--- src/rtl/mem_bus_if.sv ---
// mem_bus_if: requester handshakes and Avalon-MM pins of the memory bus arbiter.
//   fetch port : if_req, if_addr -> if_rdata, if_done
//   data port  : dm_req, dm_we, dm_addr, dm_wdata -> dm_rdata, dm_done
//   Avalon pins: address, read, write, writedata <- waitrequest, readdata
// Modport master is the arbiter side (it masters the Avalon port);
// modport slave is the surrounding environment (requesters + memory).
`timescale 1ns/1ps
interface mem_bus_if;
    logic        if_req;
    logic [31:0] if_addr;
    logic [31:0] if_rdata;
    logic        if_done;
    logic        dm_req;
    logic        dm_we;
    logic [31:0] dm_addr;
    logic [31:0] dm_wdata;
    logic [31:0] dm_rdata;
    logic        dm_done;
    logic [31:0] address;
    logic        read;
    logic        write;
    logic [31:0] writedata;
    logic        waitrequest;
    logic [31:0] readdata;

    modport master (
        input  if_req, if_addr, dm_req, dm_we, dm_addr, dm_wdata, waitrequest, readdata,
        output if_rdata, if_done, dm_rdata, dm_done, address, read, write, writedata
    );

    modport slave (
        output if_req, if_addr, dm_req, dm_we, dm_addr, dm_wdata, waitrequest, readdata,
        input  if_rdata, if_done, dm_rdata, dm_done, address, read, write, writedata
    );
endinterface

--- src/rtl/mem_bus_arbiter.sv ---
// mem_bus_arbiter: shares one Avalon-MM master port between the instruction
// fetch path and the load/store data path.
//   clk, reset   : single clock, synchronous active-high reset
//   bus          : mem_bus_if.master (requester handshakes + Avalon pins)
//   busy         : high while a transfer is in XFER or DONE
//   timeout_err  : sticky abort flag (only live with MEM_ARB_TIMEOUT_EN)
// Optional feature: define MEM_ARB_TIMEOUT_EN to abort transfers stalled for
// TIMEOUT_CYCLES waitrequest cycles; otherwise XFER waits indefinitely.
`timescale 1ns/1ps
module mem_bus_arbiter #(
    parameter int TIMEOUT_CYCLES = 256
) (
    input  logic             clk,
    input  logic             reset,
    mem_bus_if.master        bus,
    output logic             busy,
    output logic             timeout_err
);
    typedef enum logic [1:0] {
        ST_IDLE = 2'd0,
        ST_XFER = 2'd1,
        ST_DONE = 2'd2
    } state_e;

    localparam logic OWNER_FETCH = 1'b0;
    localparam logic OWNER_DATA  = 1'b1;

    state_e      state_r;
    state_e      state_nxt_s;
    logic        owner_r;
    logic        last_r;
    logic [31:0] address_r;
    logic [31:0] writedata_r;
    logic [31:0] if_rdata_r;
    logic [31:0] dm_rdata_r;
    logic        read_r;
    logic        write_r;
    logic        if_done_r;
    logic        dm_done_r;

    logic        grant_s;
    logic        grant_data_s;
    logic        finish_s;
    logic        tmo_hit_s;
    logic        read_nxt_s;
    logic        write_nxt_s;
    logic        if_done_nxt_s;
    logic        dm_done_nxt_s;
    logic        cap_if_s;
    logic        cap_dm_s;
    logic [31:0] rdata_nxt_s;

    if (TIMEOUT_CYCLES < 1) begin : g_bad_timeout
        $error("TIMEOUT_CYCLES must be at least 1");
    end

    // On a tie the requester that did not win last time is granted.
    assign grant_s      = (state_r == ST_IDLE) && (bus.if_req || bus.dm_req);
    assign grant_data_s = bus.dm_req && (!bus.if_req || (last_r == OWNER_FETCH));
    assign finish_s     = (state_r == ST_XFER) && (!bus.waitrequest || tmo_hit_s);

`ifdef MEM_ARB_TIMEOUT_EN
    localparam int CNT_W = $clog2(TIMEOUT_CYCLES) + 1;
    localparam logic [CNT_W-1:0] TMO_LAST = CNT_W'(TIMEOUT_CYCLES - 1);

    logic [CNT_W-1:0] tmo_cnt_r;
    logic             tmo_err_r;

    // Abort on the stall that would bring the count to TIMEOUT_CYCLES.
    assign tmo_hit_s   = (state_r == ST_XFER) && bus.waitrequest && (tmo_cnt_r == TMO_LAST);
    assign timeout_err = tmo_err_r;

    // Stall counter (cleared on grant) and sticky abort flag.
    always_ff @(posedge clk) begin
        if (reset) begin
            tmo_cnt_r <= {CNT_W{1'b0}};
            tmo_err_r <= 1'b0;
        end else begin
            if (grant_s) begin
                tmo_cnt_r <= {CNT_W{1'b0}};
            end else if ((state_r == ST_XFER) && bus.waitrequest) begin
                tmo_cnt_r <= tmo_cnt_r + 1'b1;
            end else begin
                tmo_cnt_r <= tmo_cnt_r;
            end
            if (tmo_hit_s) begin
                tmo_err_r <= 1'b1;
            end else begin
                tmo_err_r <= tmo_err_r;
            end
        end
    end
`else
    assign tmo_hit_s   = 1'b0;
    assign timeout_err = 1'b0;
`endif

    // FSM state register.
    always_ff @(posedge clk) begin
        if (reset) begin
            state_r <= ST_IDLE;
        end else begin
            state_r <= state_nxt_s;
        end
    end

    // FSM next-state decode.
    always_comb begin
        state_nxt_s = state_r;
        case (state_r)
            ST_IDLE: begin
                if (grant_s) begin
                    state_nxt_s = ST_XFER;
                end else begin
                    state_nxt_s = ST_IDLE;
                end
            end
            ST_XFER: begin
                if (finish_s) begin
                    state_nxt_s = ST_DONE;
                end else begin
                    state_nxt_s = ST_XFER;
                end
            end
            ST_DONE: state_nxt_s = ST_IDLE;
            default: state_nxt_s = ST_IDLE;
        endcase
    end

    // FSM output decode: next values of the registered strobes and pulses.
    always_comb begin
        read_nxt_s    = 1'b0;
        write_nxt_s   = 1'b0;
        if_done_nxt_s = 1'b0;
        dm_done_nxt_s = 1'b0;
        cap_if_s      = 1'b0;
        cap_dm_s      = 1'b0;
        if (tmo_hit_s) begin
            rdata_nxt_s = 32'h0000_0000;
        end else begin
            rdata_nxt_s = bus.readdata;
        end
        case (state_r)
            ST_IDLE: begin
                if (grant_s) begin
                    read_nxt_s  = !grant_data_s || !bus.dm_we;
                    write_nxt_s = grant_data_s && bus.dm_we;
                end else begin
                    read_nxt_s  = 1'b0;
                    write_nxt_s = 1'b0;
                end
            end
            ST_XFER: begin
                if (finish_s) begin
                    if_done_nxt_s = (owner_r == OWNER_FETCH);
                    dm_done_nxt_s = (owner_r == OWNER_DATA);
                    cap_if_s      = read_r && (owner_r == OWNER_FETCH);
                    cap_dm_s      = read_r && (owner_r == OWNER_DATA);
                end else begin
                    read_nxt_s  = read_r;
                    write_nxt_s = write_r;
                end
            end
            ST_DONE: begin
                read_nxt_s  = 1'b0;
                write_nxt_s = 1'b0;
            end
            default: begin
                read_nxt_s  = 1'b0;
                write_nxt_s = 1'b0;
            end
        endcase
    end

    // Output and request-latch registers.
    always_ff @(posedge clk) begin
        if (reset) begin
            owner_r     <= OWNER_FETCH;
            last_r      <= OWNER_FETCH;
            address_r   <= 32'h0000_0000;
            writedata_r <= 32'h0000_0000;
            if_rdata_r  <= 32'h0000_0000;
            dm_rdata_r  <= 32'h0000_0000;
            read_r      <= 1'b0;
            write_r     <= 1'b0;
            if_done_r   <= 1'b0;
            dm_done_r   <= 1'b0;
        end else begin
            read_r    <= read_nxt_s;
            write_r   <= write_nxt_s;
            if_done_r <= if_done_nxt_s;
            dm_done_r <= dm_done_nxt_s;
            if (grant_s) begin
                owner_r   <= grant_data_s;
                last_r    <= grant_data_s;
                address_r <= grant_data_s ? bus.dm_addr : bus.if_addr;
                if (grant_data_s) begin
                    writedata_r <= bus.dm_wdata;
                end else begin
                    writedata_r <= writedata_r;
                end
            end else begin
                owner_r     <= owner_r;
                last_r      <= last_r;
                address_r   <= address_r;
                writedata_r <= writedata_r;
            end
            if (cap_if_s) begin
                if_rdata_r <= rdata_nxt_s;
            end else begin
                if_rdata_r <= if_rdata_r;
            end
            if (cap_dm_s) begin
                dm_rdata_r <= rdata_nxt_s;
            end else begin
                dm_rdata_r <= dm_rdata_r;
            end
        end
    end

    assign bus.address   = address_r;
    assign bus.writedata = writedata_r;
    assign bus.read      = read_r;
    assign bus.write     = write_r;
    assign bus.if_rdata  = if_rdata_r;
    assign bus.if_done   = if_done_r;
    assign bus.dm_rdata  = dm_rdata_r;
    assign bus.dm_done   = dm_done_r;
    assign busy          = (state_r == ST_XFER) || (state_r == ST_DONE);
endmodule

--- src/flat_wrapper.sv ---
// flat-port wrapper written by rule: the top's interface ports become plain ports
module mem_bus_arbiter_flat 
#(
    parameter int TIMEOUT_CYCLES = 256
)
  (clk, reset, busy, timeout_err, bus_if_req, bus_if_addr, bus_dm_req, bus_dm_we, bus_dm_addr, bus_dm_wdata, bus_waitrequest, bus_readdata, bus_if_rdata, bus_if_done, bus_dm_rdata, bus_dm_done, bus_address, bus_read, bus_write, bus_writedata);
  mem_bus_if bus_i ();
  input  logic clk;
  input  logic reset;
  output logic busy;
  output logic timeout_err;
  input wire logic [$bits(bus_i.if_req)-1:0] bus_if_req;
  input wire logic [$bits(bus_i.if_addr)-1:0] bus_if_addr;
  input wire logic [$bits(bus_i.dm_req)-1:0] bus_dm_req;
  input wire logic [$bits(bus_i.dm_we)-1:0] bus_dm_we;
  input wire logic [$bits(bus_i.dm_addr)-1:0] bus_dm_addr;
  input wire logic [$bits(bus_i.dm_wdata)-1:0] bus_dm_wdata;
  input wire logic [$bits(bus_i.waitrequest)-1:0] bus_waitrequest;
  input wire logic [$bits(bus_i.readdata)-1:0] bus_readdata;
  output wire logic [$bits(bus_i.if_rdata)-1:0] bus_if_rdata;
  output wire logic [$bits(bus_i.if_done)-1:0] bus_if_done;
  output wire logic [$bits(bus_i.dm_rdata)-1:0] bus_dm_rdata;
  output wire logic [$bits(bus_i.dm_done)-1:0] bus_dm_done;
  output wire logic [$bits(bus_i.address)-1:0] bus_address;
  output wire logic [$bits(bus_i.read)-1:0] bus_read;
  output wire logic [$bits(bus_i.write)-1:0] bus_write;
  output wire logic [$bits(bus_i.writedata)-1:0] bus_writedata;
  assign bus_i.if_req = bus_if_req;
  assign bus_i.if_addr = bus_if_addr;
  assign bus_i.dm_req = bus_dm_req;
  assign bus_i.dm_we = bus_dm_we;
  assign bus_i.dm_addr = bus_dm_addr;
  assign bus_i.dm_wdata = bus_dm_wdata;
  assign bus_i.waitrequest = bus_waitrequest;
  assign bus_i.readdata = bus_readdata;
  assign bus_if_rdata = bus_i.if_rdata;
  assign bus_if_done = bus_i.if_done;
  assign bus_dm_rdata = bus_i.dm_rdata;
  assign bus_dm_done = bus_i.dm_done;
  assign bus_address = bus_i.address;
  assign bus_read = bus_i.read;
  assign bus_write = bus_i.write;
  assign bus_writedata = bus_i.writedata;
  mem_bus_arbiter #(.TIMEOUT_CYCLES(TIMEOUT_CYCLES)) u_core (.clk(clk), .reset(reset), .bus(bus_i), .busy(busy), .timeout_err(timeout_err));
endmodule
--- config.mk ---
export PLATFORM = asap7
export DESIGN_NAME = mem_bus_arbiter_flat
export DESIGN_NICKNAME = d
export VERILOG_FILES = /design/src/rtl/mem_bus_if.sv /design/src/rtl/mem_bus_arbiter.sv /design/src/flat_wrapper.sv
export SDC_FILE = /design/constraint.sdc
export NUM_CORES = 1
export LEC_CHECK = 0
export ABC_AREA = 1
export BUFFER_PORTS_ARGS = -buffer_cell BUFx2_ASAP7_75t_R
export CORE_MARGIN = 2
export CORE_UTILIZATION = 37
export CORNER = TC
export DETAILED_ROUTE_END_ITERATION = 16
export GPL_ROUTABILITY_DRIVEN = 0
export GPL_TIMING_DRIVEN = 0
export PLACE_DENSITY = 0.73
export SLEW_MARGIN = 20
export SYNTH_ARGS = -nofsm -noshare
export SYNTH_HDL_FRONTEND = slang
export SYNTH_SLANG_ARGS = --single-unit
--- constraint.sdc ---
# times in ps, capacitances in fF
create_clock -name clk -period 280 [get_ports clk]
set_input_delay 56 -clock clk [delete_from_list [all_inputs] [get_ports clk]]
set_output_delay 56 -clock clk [all_outputs]
set_load 10 [all_outputs]
==> metrics.md, run 1 <==
| Metric | Value |
|---|---|
| Hold path depth | `3` |
| Total negative slack for setup checks | `0 ps` |
| Layout Utilization | `a little over half` |
| Net switching power figure | `a little over 0.0006 W` |
| Worst ir drop on vdd | `approximately 5.5 mV` |
| Number of failing hold endpoints at the final stage | `0` |
| Library cells used by synthesis | `27` |
| Combinational share of power | `between 20% and 30%` |
| CP cell instances | `INVx2 > BUFx4f` |
| Endpoint class of the critical path | `output pin` |
| Die X-Extent | `between 20 and 25 um` |
| Aggregate global-route resource usage | `7.890%` |
| Routed WL | `2.863 mm` |
| Post-Syn Area | `roughly 110 um^2` |
| Reg-to-reg critical path startpoint | `u_core.owner_r` |
| CTS tree | `built` |
| Area overhead of the layout relative to synthesis | `36.78%` |
| MaxCap Viol Count | `0` |
| Count of yosys warnings during synthesis | `1` |
| Run status | `complete, no violations` |
| Crit start category | `register` |
| Final standard cell count with taps included and fillers excluded | `roughly 1.3k` |
| Required time of the critical path | `around 220 ps` |
| Synth Register Bits | `135` |
| Dpl ws | `about 5 ps` |
| Static leakage | `about 130 nW` |
| Full die area | `between 400 and 500 um^2` |
| R2R Path End | `u_core.bus.writedata[19]` |
| Die Height | `around 21 um` |
| Endpoints failing setup | `0` |
| Number of vias per cell after detailed routing | `between 6 and 7` |
| Iteration count of the initial detailed-routing pass | `4` |
| Max stage delay cell, worst path | `DFFHQNx1_ASAP7_75t_R` |
| Clock group share of total power | `36.4%` |
| Type of the worst min-delay path | `primary input to register` |
| Clock tree root buffer cell | `BUFx4_ASAP7_75t_R` |
| Sequential power share | `a little over a third` |
| Count of H-tree levels built during CTS | `4` |
| CTS Buf Count | `17` |
| Vias in the first global route | `around 8k` |
| Number of design-rule violations left by the first detailed-router iteration | `100` |
| Count of cells along the worst register-to-register path | `10` |
| Sum of overflow across all layers after global routing | `0` |
| Via Count | `just over 8k` |
| Maximum number of pins on one net before global-route repair | `17` |
| Longest individual stage delay on the worst path | `68 ps` |
| Slew headroom | `about three quarters` |
| Worst slew pin tran | `about 77 ps` |
| End point of the worst hold path | `u_core.bus.dm_rdata[31]` |
| Power density normalized to cell area | `~13000 mW/mm^2` |
| Data arrival time at the worst-slack endpoint | `roughly 210 ps` |
| Global-route wire length before repair | `between 4 and 5 mm` |
| Number of buffers on the longest clock path | `2` |
| Fraction of the yosys area taken by sequential cells | `37.42%` |
| Net count of the finished layout | `roughly 1.3k` |
| N_diodes | `0` |
| Fraction of the cycle the final worst path needs | `96.66%` |
| Startpoint of the tightest hold check path | `bus_readdata[31]` |
| Post-layout total power | `between 0.0015 and 0.002 W` |
| Number of sinks driven by the clock tree | `135` |
| Residual DRC | `0` |
| Largest fanout on the critical path | `3` |
| Setup clock skew after layout | `6.253 ps` |
| Count of buffers inserted at the top-level ports | `approximately 270` |
| Worst-case register-to-register setup slack | `12 ps` |
| HPWL reported at the end of detailed placement | `between 2 and 2.5 mm` |
| Prevailing post-synth register cell | `DFFHQNx1_ASAP7_75t_R` |
| Initial Utilization | `roughly two fifths` |
| Switching share of power | `33.85%` |
| Fraction of registers with async set/reset | `0%` |
| Kind of critical path | `register to output pin` |
| Average size of a mapped cell | `around 0.13 um^2` |
| Number of pins exceeding their max-slew limit in the final report | `0` |
| Number of I/O pins | `268` |
| Placement Rows | `between 60 and 70` |
| CTS clk-pin slew, worst paths | `between 15 and 20 ps` |
| Highest achievable clock rate | `approximately 3.7 GHz` |
| Number of filler instances in the final layout | `1383` |
| RSZ-0062 raised after global routing | `false` |
| Area occupied by multi-input gates | `roughly 53 um^2` |
| Sequential standard cell area | `a little under 40 um^2` |
| Mapped Nets | `between 900 and 1k` |
| Share of cells above drive strength 1 | `between 40% and 50%` |
| Total placed cells including tap cells | `1167` |
| Final worst path period need | `about 270 ps` |
| Clock latency on the worst-skew pair | `around 86 ps` |
| Total internal power | `roughly 0.0012 W` |
| WL per Instance | `approximately 2.2 um` |
| Std-Cell Core Area | `about 280 um^2` |
| Worst setup margin | `9.359 ps` |
| Final antenna-violating net count | `0` |
| Gate count of the mapped netlist | `780` |
cell families after synthesis:
logic type	count (synthesis)	synth area share [%]
compound gates	263	29.09
xor+xnor	1	0.1525
buf+inv	206	11.73
flops	135	37.42
simple gates	174	21.57
other cells	1	0.04158
power groups by stage:
stage	clock [W]	combinational [W]	sequential [W]
global placement	0	0.000480	0.000654
detailed placement	0	0.000481	0.000655
global route	0.000681	0.000532	0.000636
floorplan	0	0.000372	0.000653
CTS	0.000665	0.000515	0.000636
finish	0.000658	0.000512	0.000636
layer usage:
layer  track usage (%)  up-vias  wire length [um]
M1                   -     3298                 -
M2               15.54     4245              1012
M3               15.34      488              1297
M4               4.336      196               334
M5               3.616        2               218
M6                   0        0                 0
M7                   0        -                 0
sequential cells by signal, summed over array words and instances (netlist names):
name	count
u_core.bus.address	32
u_core.bus.dm_rdata	32
u_core.bus.if_rdata	32
u_core.bus.writedata	32
u_core.state_r	2
u_core.bus.dm_done	1
u_core.bus.if_done	1
u_core.bus.read	1
u_core.bus.write	1
u_core.owner_r	1
worst max-delay path: cells and delay by family, from the launching register on:
family	cells	cell delay, ps
buf+inv	2	58
flops	1	68
per-stage QoR:
stage	hold WS, ps	cell area [um^2]
after floorplan	62.95	105.2
after global placement	62.84	128.1
after detailed placement	63.12	128.1
after CTS	0.009964	143.8
after global routing	0.8834	143.9
final	4.925	143.9
layout by cell type (no fill, tap or decap):
master / netlist / routed
BUFx2_ASAP7_75t_R: 47 / 437
INVx1_ASAP7_75t_R: 139 / 138
DFFHQNx1_ASAP7_75t_R: 135 / 135
AOI21x1_ASAP7_75t_R: 131 / 131
OAI21x1_ASAP7_75t_R: 129 / 129
NAND3x1_ASAP7_75t_R: 64 / 64
NAND2x1_ASAP7_75t_R: 37 / 37
AND2x4_ASAP7_75t_R: 20 / 20
NOR2x2_ASAP7_75t_R: 20 / 20
BUFx10_ASAP7_75t_R: 0 / 20
NOR2x1_ASAP7_75t_R: 14 / 14
AND2x2_ASAP7_75t_R: 14 / 14
BUFx3_ASAP7_75t_R: 8 / 11
BUFx12f_ASAP7_75t_R: 6 / 6
INVx3_ASAP7_75t_R: 1 / 5
BUFx4f_ASAP7_75t_R: 2 / 3
INVx2_ASAP7_75t_R: 1 / 2
AO21x1_ASAP7_75t_R: 2 / 2
BUFx4_ASAP7_75t_R: 1 / 2
CKINVDCx5p33_ASAP7_75t_R: 0 / 2
INVx5_ASAP7_75t_R: 0 / 2
BUFx24_ASAP7_75t_R: 0 / 2
XOR2x2_ASAP7_75t_R: 1 / 1
NAND3x2_ASAP7_75t_R: 1 / 1
NOR3x2_ASAP7_75t_R: 1 / 1
INVx4_ASAP7_75t_R: 1 / 1
NAND2x2_ASAP7_75t_R: 1 / 1
AND3x1_ASAP7_75t_R: 1 / 1
OR3x1_ASAP7_75t_R: 1 / 1
OA21x2_ASAP7_75t_R: 1 / 1
TIELOx1_ASAP7_75t_R: 1 / 1
INVx6_ASAP7_75t_R: 0 / 1
cell type report:
type | instances | area share [%]
tie | 1 | 0.03040
sequential | 135 | 27.36
clock inverter | 9 | 0.8714
tap | 122 | 2.472
inverter | 142 | 4.387
buffer | 64 | 4.195
multi-input combinational | 438 | 37.15
timing repair buffer | 394 | 20.02
clock buffer | 23 | 3.516
cell usage after synthesis, drive strengths merged, types with 2 or more instances:
cell / n / area share (%)
INV: 142 / 6.0
AOI21: 131 / 15
BUF: 64 / 5.7
NAND3: 65 / 10
NOR2: 34 / 3.9
AO21: 2 / 0.17
DFFHQN: 135 / 37
OAI21: 129 / 14
NAND2: 38 / 3.2
AND2: 34 / 3.9
how the worst max path moves through the flow:
stage | startpoint | to | depth (start not counted)
after floorplan | u_core.bus.read | u_core.bus.dm_rdata[2] | 5
after global placement | reset | u_core.bus.writedata[18] | 6
after detailed placement | reset | u_core.bus.writedata[22] | 6
after CTS | u_core.bus.read | bus_read | 2
after global routing | u_core.bus.read | bus_read | 2
final | u_core.bus.read | bus_read | 2
repair_timing:
action,4_1_cts,5_1_grt
endpoints found under the hold margin,122,1
pin swaps,0,0
setup buffers,2,0
setup endpoints to repair,2,1
hold buffers,126,1
resized for setup,3,1
Note: power is estimated with default switching activity, not from simulation.
==> run 2, diff against run 1 <==
- CELL_PAD_IN_SITES_DETAIL_PLACEMENT: unset -> 1
- CELL_PAD_IN_SITES_GLOBAL_PLACEMENT: unset -> 1
- PLACE_DENSITY: 0.73 -> 0.88
- SETUP_SLACK_MARGIN: unset -> 10.0
==> run 2 against run 1 <==
  * Critical path type is now register to register
  * Largest cell class unchanged
  * Global-route usage up 1.2 points
  * Combinational power rose by 2%
  * Clock skew decreased by 0.50 ps
==> metrics.md, run 2 (same netlist as run 1, synthesis figures left out) <==
| Metric | Value |
|---|---|
| Endpoint class of the critical path | `register (was output pin)` |
| Via Count | `8406 (was 8229)` |
| MaxCap Viol Count | `0 (unchanged)` |
| Global-route wire length before repair | `4.887 mm (was 4.320 mm)` |
| Final worst path period need | `267.7 ps (was 270.6 ps)` |
| CTS clk-pin slew, worst paths | `17 ps (about the same)` |
| Wire length on M2 | `1.102 mm (was 1.012 mm)` |
| Net count of the finished layout | `1328 (was 1327)` |
| Maximum number of pins on one net before global-route repair | `17 (unchanged)` |
| WL per Instance | `2.492 um (was 2.156 um)` |
| Static leakage | `126.8 nW (was 126.6 nW)` |
| Clock tree root buffer cell | `BUFx4_ASAP7_75t_R (unchanged)` |
| CTS tree | `built (unchanged)` |
| Post-layout total power | `0.001795 W (was 0.001806 W)` |
| Full die area | `435.2 um^2 (unchanged)` |
| Data arrival time at the worst-slack endpoint | `335 ps (was 215 ps)` |
| Area overhead of the layout relative to synthesis | `36.48% (was 36.78%)` |
| Iteration count of the initial detailed-routing pass | `4 (unchanged)` |
| Layout Utilization | `51.91% (was 52.02%)` |
| Worst setup margin | `12.34 ps (was 9.359 ps)` |
| Vias in the first global route | `8638 (was 7933)` |
| Count of buffers inserted at the top-level ports | `265 (unchanged)` |
| Highest achievable clock rate | `3.736 GHz (was 3.695 GHz)` |
| Setup clock skew after layout | `5.755 ps (was 6.253 ps)` |
| M3 routed WL | `1.632 mm (was 1.297 mm)` |
| N_diodes | `0 (unchanged)` |
| Initial Utilization | `38.03% (unchanged)` |
| Slew headroom | `75.76% (was 75.82%)` |
| Clock latency on the worst-skew pair | `85 ps (was 86 ps)` |
| Most common cell after layout, fill and taps aside | `BUFx2_ASAP7_75t_R (unchanged)` |
| Largest fanout on the critical path | `10 (was 3)` |
| Endpoints failing setup | `0 (unchanged)` |
| Total length of routed M4 wires | `365 um (was 334 um)` |
| Final antenna-violating net count | `0 (unchanged)` |
| Die Height | `20.86 um (unchanged)` |
| HPWL reported at the end of detailed placement | `2.344 mm (was 2.202 mm)` |
| Aggregate global-route resource usage | `9.041% (was 7.890%)` |
| Count of H-tree levels built during CTS | `4 (unchanged)` |
| Post-route design area | `143.6 um^2 (was 143.9 um^2)` |
| Die X-Extent | `20.86 um (unchanged)` |
| Required time of the critical path | `347 ps (was 224 ps)` |
| Crit start category | `register (unchanged)` |
| Placement Cell Area | `128.1 um^2 (about the same)` |
| Power density normalized to cell area | `12500 mW/mm^2 (was 12550 mW/mm^2)` |
| Number of design-rule violations left by the first detailed-router iteration | `87 (was 100)` |
| RSZ-0062 raised after global routing | `true (was false)` |
| Run status | `complete, no violations (unchanged)` |
| Number of pins exceeding their max-slew limit in the final report | `0 (unchanged)` |
| Number of failing hold endpoints at the final stage | `0 (unchanged)` |
| Number of vias per cell after detailed routing | `6.330 (was 6.197)` |
| Commonest cells after routing, fill and taps aside | `437 x BUFx2_ASAP7_75t_R, 137 x INVx1_ASAP7_75t_R, 135 x DFFHQNx1_ASAP7_75t_R (was 437 x BUFx2_ASAP7_75t_R, 138 x INVx1_ASAP7_75t_R, 135 x DFFHQNx1_ASAP7_75t_R)` |
| Worst slew pin tran | `77.57 ps (was 77.38 ps)` |
| Share of cells above drive strength 1 | `45.94% (was 45.85%)` |
| Dpl ws | `5.550 ps (was 5.000 ps)` |
| Routed WL | `3.310 mm (was 2.863 mm)` |
| Residual DRC | `0 (unchanged)` |
| CTS Buf Count | `17 (unchanged)` |
| Placement Rows | `61 (unchanged)` |
| Type of the worst min-delay path | `primary input to register (unchanged)` |
| Total negative slack for setup checks | `0 ps (unchanged)` |
| Number of I/O pins | `268 (unchanged)` |
| Kind of critical path | `register to register (was register to output pin)` |
| Std-Cell Core Area | `276.6 um^2 (unchanged)` |
| Sum of overflow across all layers after global routing | `0 (unchanged)` |
| Fraction of the cycle the final worst path needs | `95.59% (was 96.66%)` |
| Number of buffers on the longest clock path | `2 (unchanged)` |
| Worst ir drop on vdd | `4.252 mV (was 5.501 mV)` |
| Number of sinks driven by the clock tree | `135 (unchanged)` |
-- run 2: layout make-up --
class                           instances  area (um^2)
Timing Repair Buffer                  395        28.96
Clock inverter                          7       0.6269
Multi-Input combinational cell        438        53.45
Sequential cell                       135        39.37
Tie cell                                1      0.04374
Buffer                                 64        6.226
Clock buffer                           24        5.001
Inverter                              142        6.342
Fill cell                            2005        133.0
Tap cell                              122        3.558
-- run 2: report_power, final --
group / internal (W) / switching, W
clock network: 0.000385 / 0.000249
registers: 0.000621 / 0.0000153
logic: 0.000180 / 0.000344
total: 0.00119 / 0.000609
-- run 2: worst paths after layout --
path / end / depth (start not counted) / slack [ps] / from
hold / removal: u_core.bus.if_rdata[30] / 3 / 5 / bus_readdata[30]
hold reg to reg: u_core.bus.dm_rdata[26] / 3 / 63 / u_core.bus.dm_rdata[26]
setup reg to reg: u_core.bus.if_rdata[14] / 7 / 12 / u_core.state_r[0]
setup / recovery: u_core.bus.if_rdata[14] / 7 / 12 / u_core.state_r[0]
-- run 2: through the flow --
step	hold WS [ps]	std cells
5_1_grt	1.033	1328
3_5_place_dp	63.72	1167
2_1_floorplan	62.95	780
4_1_cts	0.03126	1318
6_report	5.000	1328
3_3_place_gp	62.87	1167
-- run 2: critical path, stage by stage (launching register included) --
cell	delay, ps
DFFHQNx1_ASAP7_75t_R	57
BUFx3_ASAP7_75t_R	26
INVx1_ASAP7_75t_R	11
NAND2x1_ASAP7_75t_R	18
NOR3x2_ASAP7_75t_R	33
BUFx2_ASAP7_75t_R	59
NAND3x1_ASAP7_75t_R	21
AOI21x1_ASAP7_75t_R	15
-- run 2: timing repair --
item / CTS / global route
hold endpoints to repair: 95 / 15
hold buffers: 117 / 9
resized for setup: 2 / 10
endpoints found under the setup margin: 2 / 105
cloned: 0 / 1
pin swaps: 0 / 2
setup buffers: 3 / 0
-- run 2: routing by layer --
layer	up-vias	track usage, %	share of wire, %
M7	-	0	0
M6	0	0	0
M5	2	3.736	6.3
M4	200	4.925	11
M3	462	19.06	49
M2	4443	16.47	33
M1	3299	-	-
==> run 3, diff against run 2 <==
==> constraint.sdc (replaced) <==
# times in ps, capacitances in fF
create_clock -name clk -period 280 [get_ports clk]
set_input_delay 42 -clock clk [delete_from_list [all_inputs] [get_ports clk]]
set_output_delay 42 -clock clk [all_outputs]
set_load 10 [all_outputs]
==> run 3 against run 2 <==
  * Total power rose by 1.9%
  * Die area stayed put
  * Via count up 8.4%
  * Critical path depth increased by 2
  * Count of clock-buffer cells in the layout unchanged
  * Cell count up 7.6%
  * Critical path type unchanged
==> metrics.md, run 3 (same netlist as run 1, synthesis figures left out) <==
| Metric | Value |
|---|---|
| WL per Instance | `2.540 um (was 2.492 um)` |
| Run status | `complete, no violations (unchanged)` |
| Type of the worst min-delay path | `primary input to register (unchanged)` |
| Iteration count of the initial detailed-routing pass | `3 (was 4)` |
| CTS clk-pin slew, worst paths | `18 ps (was 17 ps)` |
| Area overhead of the layout relative to synthesis | `43.67% (was 36.48%)` |
| Total negative slack for setup checks | `0 ps (unchanged)` |
| CTS tree | `built (unchanged)` |
| Number of buffers on the longest clock path | `2 (unchanged)` |
| Commonest cells after routing, fill and taps aside | `528 x BUFx2_ASAP7_75t_R, 137 x INVx1_ASAP7_75t_R, 135 x DFFHQNx1_ASAP7_75t_R (was 437 x BUFx2_ASAP7_75t_R, 137 x INVx1_ASAP7_75t_R, 135 x DFFHQNx1_ASAP7_75t_R)` |
| Std-Cell Core Area | `276.6 um^2 (unchanged)` |
| Net count of the finished layout | `1429 (was 1328)` |
| Number of failing hold endpoints at the final stage | `0 (unchanged)` |
| M3 routed WL | `1.833 mm (was 1.632 mm)` |
| Aggregate global-route resource usage | `9.853% (was 9.041%)` |
| Final antenna-violating net count | `0 (unchanged)` |
| Count of H-tree levels built during CTS | `4 (unchanged)` |
| Worst-case register-to-register setup slack | `21 ps (was 12 ps)` |
| Worst slew pin tran | `75.43 ps (was 77.57 ps)` |
| Endpoint class of the critical path | `register (unchanged)` |
| Share of cells above drive strength 1 | `50.11% (was 45.94%)` |
| Clock tree root buffer cell | `BUFx4_ASAP7_75t_R (unchanged)` |
| Static leakage | `134.5 nW (was 126.8 nW)` |
| Sum of overflow across all layers after global routing | `0 (unchanged)` |
| Number of I/O pins | `268 (unchanged)` |
| Fraction of the cycle the final worst path needs | `92.43% (was 95.59%)` |
| Number of sinks driven by the clock tree | `135 (unchanged)` |
| Wire length on M2 | `1.198 mm (was 1.102 mm)` |
| Die X-Extent | `20.86 um (unchanged)` |
| End point of the worst hold path | `u_core.bus.read (was u_core.bus.if_rdata[30])` |
| Number of design-rule violations left by the first detailed-router iteration | `110 (was 87)` |
| Crit start category | `register (unchanged)` |
| Kind of critical path | `register to register (unchanged)` |
| Required time of the critical path | `348 ps (was 347 ps)` |
| Number of vias per cell after detailed routing | `6.375 (was 6.330)` |
| Slew headroom | `76.43% (was 75.76%)` |
| Most common cell after layout, fill and taps aside | `BUFx2_ASAP7_75t_R (unchanged)` |
| MaxCap Viol Count | `0 (unchanged)` |
| R2R Path End | `u_core.bus.address[2] (was u_core.bus.if_rdata[14])` |
| HPWL reported at the end of detailed placement | `2.344 mm (unchanged)` |
| RSZ-0062 raised after global routing | `true (unchanged)` |
| Count of buffers inserted at the top-level ports | `265 (unchanged)` |
| Maximum number of pins on one net before global-route repair | `17 (unchanged)` |
| N_diodes | `0 (unchanged)` |
| Count of cells along the worst register-to-register path | `9 (was 7)` |
| Clock latency on the worst-skew pair | `86 ps (was 85 ps)` |
| Total length of routed M4 wires | `364 um (was 365 um)` |
| Data arrival time at the worst-slack endpoint | `327 ps (was 335 ps)` |
| Die Height | `20.86 um (unchanged)` |
| Largest fanout on the critical path | `10 (unchanged)` |
| Residual DRC | `0 (unchanged)` |
| Placement Rows | `61 (unchanged)` |
| Post-layout total power | `0.001829 W (was 0.001795 W)` |
| CTS Buf Count | `17 (unchanged)` |
| Startpoint of the tightest hold check path | `bus_dm_we (was bus_readdata[30])` |
| Setup clock skew after layout | `6.197 ps (was 5.755 ps)` |
| Worst ir drop on vdd | `3.696 mV (was 4.252 mV)` |
| Reg-to-reg critical path startpoint | `u_core.state_r[1] (was u_core.state_r[0])` |
| Hold path depth | `4 (was 3)` |
| Number of pins exceeding their max-slew limit in the final report | `0 (unchanged)` |
| Initial Utilization | `38.03% (unchanged)` |
| Vias in the first global route | `9303 (was 8638)` |
| Global-route wire length before repair | `5.329 mm (was 4.887 mm)` |
| Routed WL | `3.629 mm (was 3.310 mm)` |
| Number of filler instances in the final layout | `2056 (was 2005)` |
| Highest achievable clock rate | `3.864 GHz (was 3.736 GHz)` |
| Full die area | `435.2 um^2 (unchanged)` |
| Via Count | `9110 (was 8406)` |
| Final worst path period need | `258.8 ps (was 267.7 ps)` |
| Power density normalized to cell area | `12100 mW/mm^2 (was 12500 mW/mm^2)` |
| Endpoints failing setup | `0 (unchanged)` |
-- run 3: worst max-delay path by stage --
stage                            from                  endpoint  slack [ps]  cells past startpoint
floorplan              u_core.owner_r  u_core.bus.writedata[14]          37                     10
global placement       u_core.owner_r  u_core.bus.writedata[10]          15                     10
detailed placement     u_core.owner_r  u_core.bus.writedata[11]          14                     10
CTS                 u_core.state_r[0]   u_core.bus.if_rdata[14]          10                      7
global route        u_core.state_r[0]    u_core.bus.if_rdata[9]           8                      7
finish              u_core.state_r[1]     u_core.bus.address[2]          21                      9
-- run 3: final cells by class --
cell class | instances | area, um^2 | area share [%]
timing repair buffer | 496 | 36.33 | 24.04
tie | 1 | 0.04374 | 0.02894
clock inverter | 7 | 0.6269 | 0.4148
clock buffer | 24 | 5.001 | 3.309
tap | 122 | 3.558 | 2.354
buffer | 64 | 6.415 | 4.245
multi-input combinational | 438 | 53.45 | 35.37
inverter | 142 | 6.342 | 4.196
sequential | 135 | 39.37 | 26.05
-- run 3: routing by layer --
| layer | vias to the layer above | track usage [%] | share of wire (%) |
|---|---|---|---|
| M1 | 3501 | - | - |
| M6 | 0 | 0 | 0 |
| M4 | 194 | 4.720 | 10 |
| M2 | 4918 | 18.01 | 33 |
| M3 | 497 | 21.29 | 51 |
| M5 | 0 | 3.966 | 6.4 |
| M7 | - | 0 | 0 |
-- run 3: where the power goes --
group / leakage [nW] / total [W] / switching, W / internal, W
registers: 30.1 / 0.000638 / 0.0000170 / 0.000621
clock network: 8.26 / 0.000637 / 0.000253 / 0.000385
logic: 96.1 / 0.000554 / 0.000355 / 0.000199
total: 134 / 0.00183 / 0.000625 / 0.00120
-- run 3: repair_timing --
action | CTS | global route
hold endpoints to repair | 130 | 1
hold buffers | 225 | 1
cloned | 0 | 1
setup buffers | 3 | 1
resized for setup | 2 | 21
endpoints found under the setup margin | 2 | 116
pin swaps | 0 | 2
-- run 3: per-stage QoR --
stage	cell area [um^2]	setup slack [ps]	hold slack [ps]	std cells	utilization, %
6_report	151.1	21.20	3.932	1429	54.64
3_3_place_gp	128.1	15.31	62.87	1167	46.31
4_1_cts	150.4	9.936	0.2027	1426	54.38
5_1_grt	151.1	8.496	0.06738	1429	54.64
3_5_place_dp	128.1	13.72	63.72	1167	46.31
2_1_floorplan	105.2	36.98	48.95	780	-
-- run 3: critical path: stages, from the launching register on --
cell	delay, ps
DFFHQNx1_ASAP7_75t_R	61
BUFx3_ASAP7_75t_R	24
NAND2x1_ASAP7_75t_R	12
INVx2_ASAP7_75t_R	17
OAI21x1_ASAP7_75t_R	13
BUFx3_ASAP7_75t_R	30
INVx3_ASAP7_75t_R	21
BUFx6f_ASAP7_75t_R	28
OAI21x1_ASAP7_75t_R	14
AOI21x1_ASAP7_75t_R	19
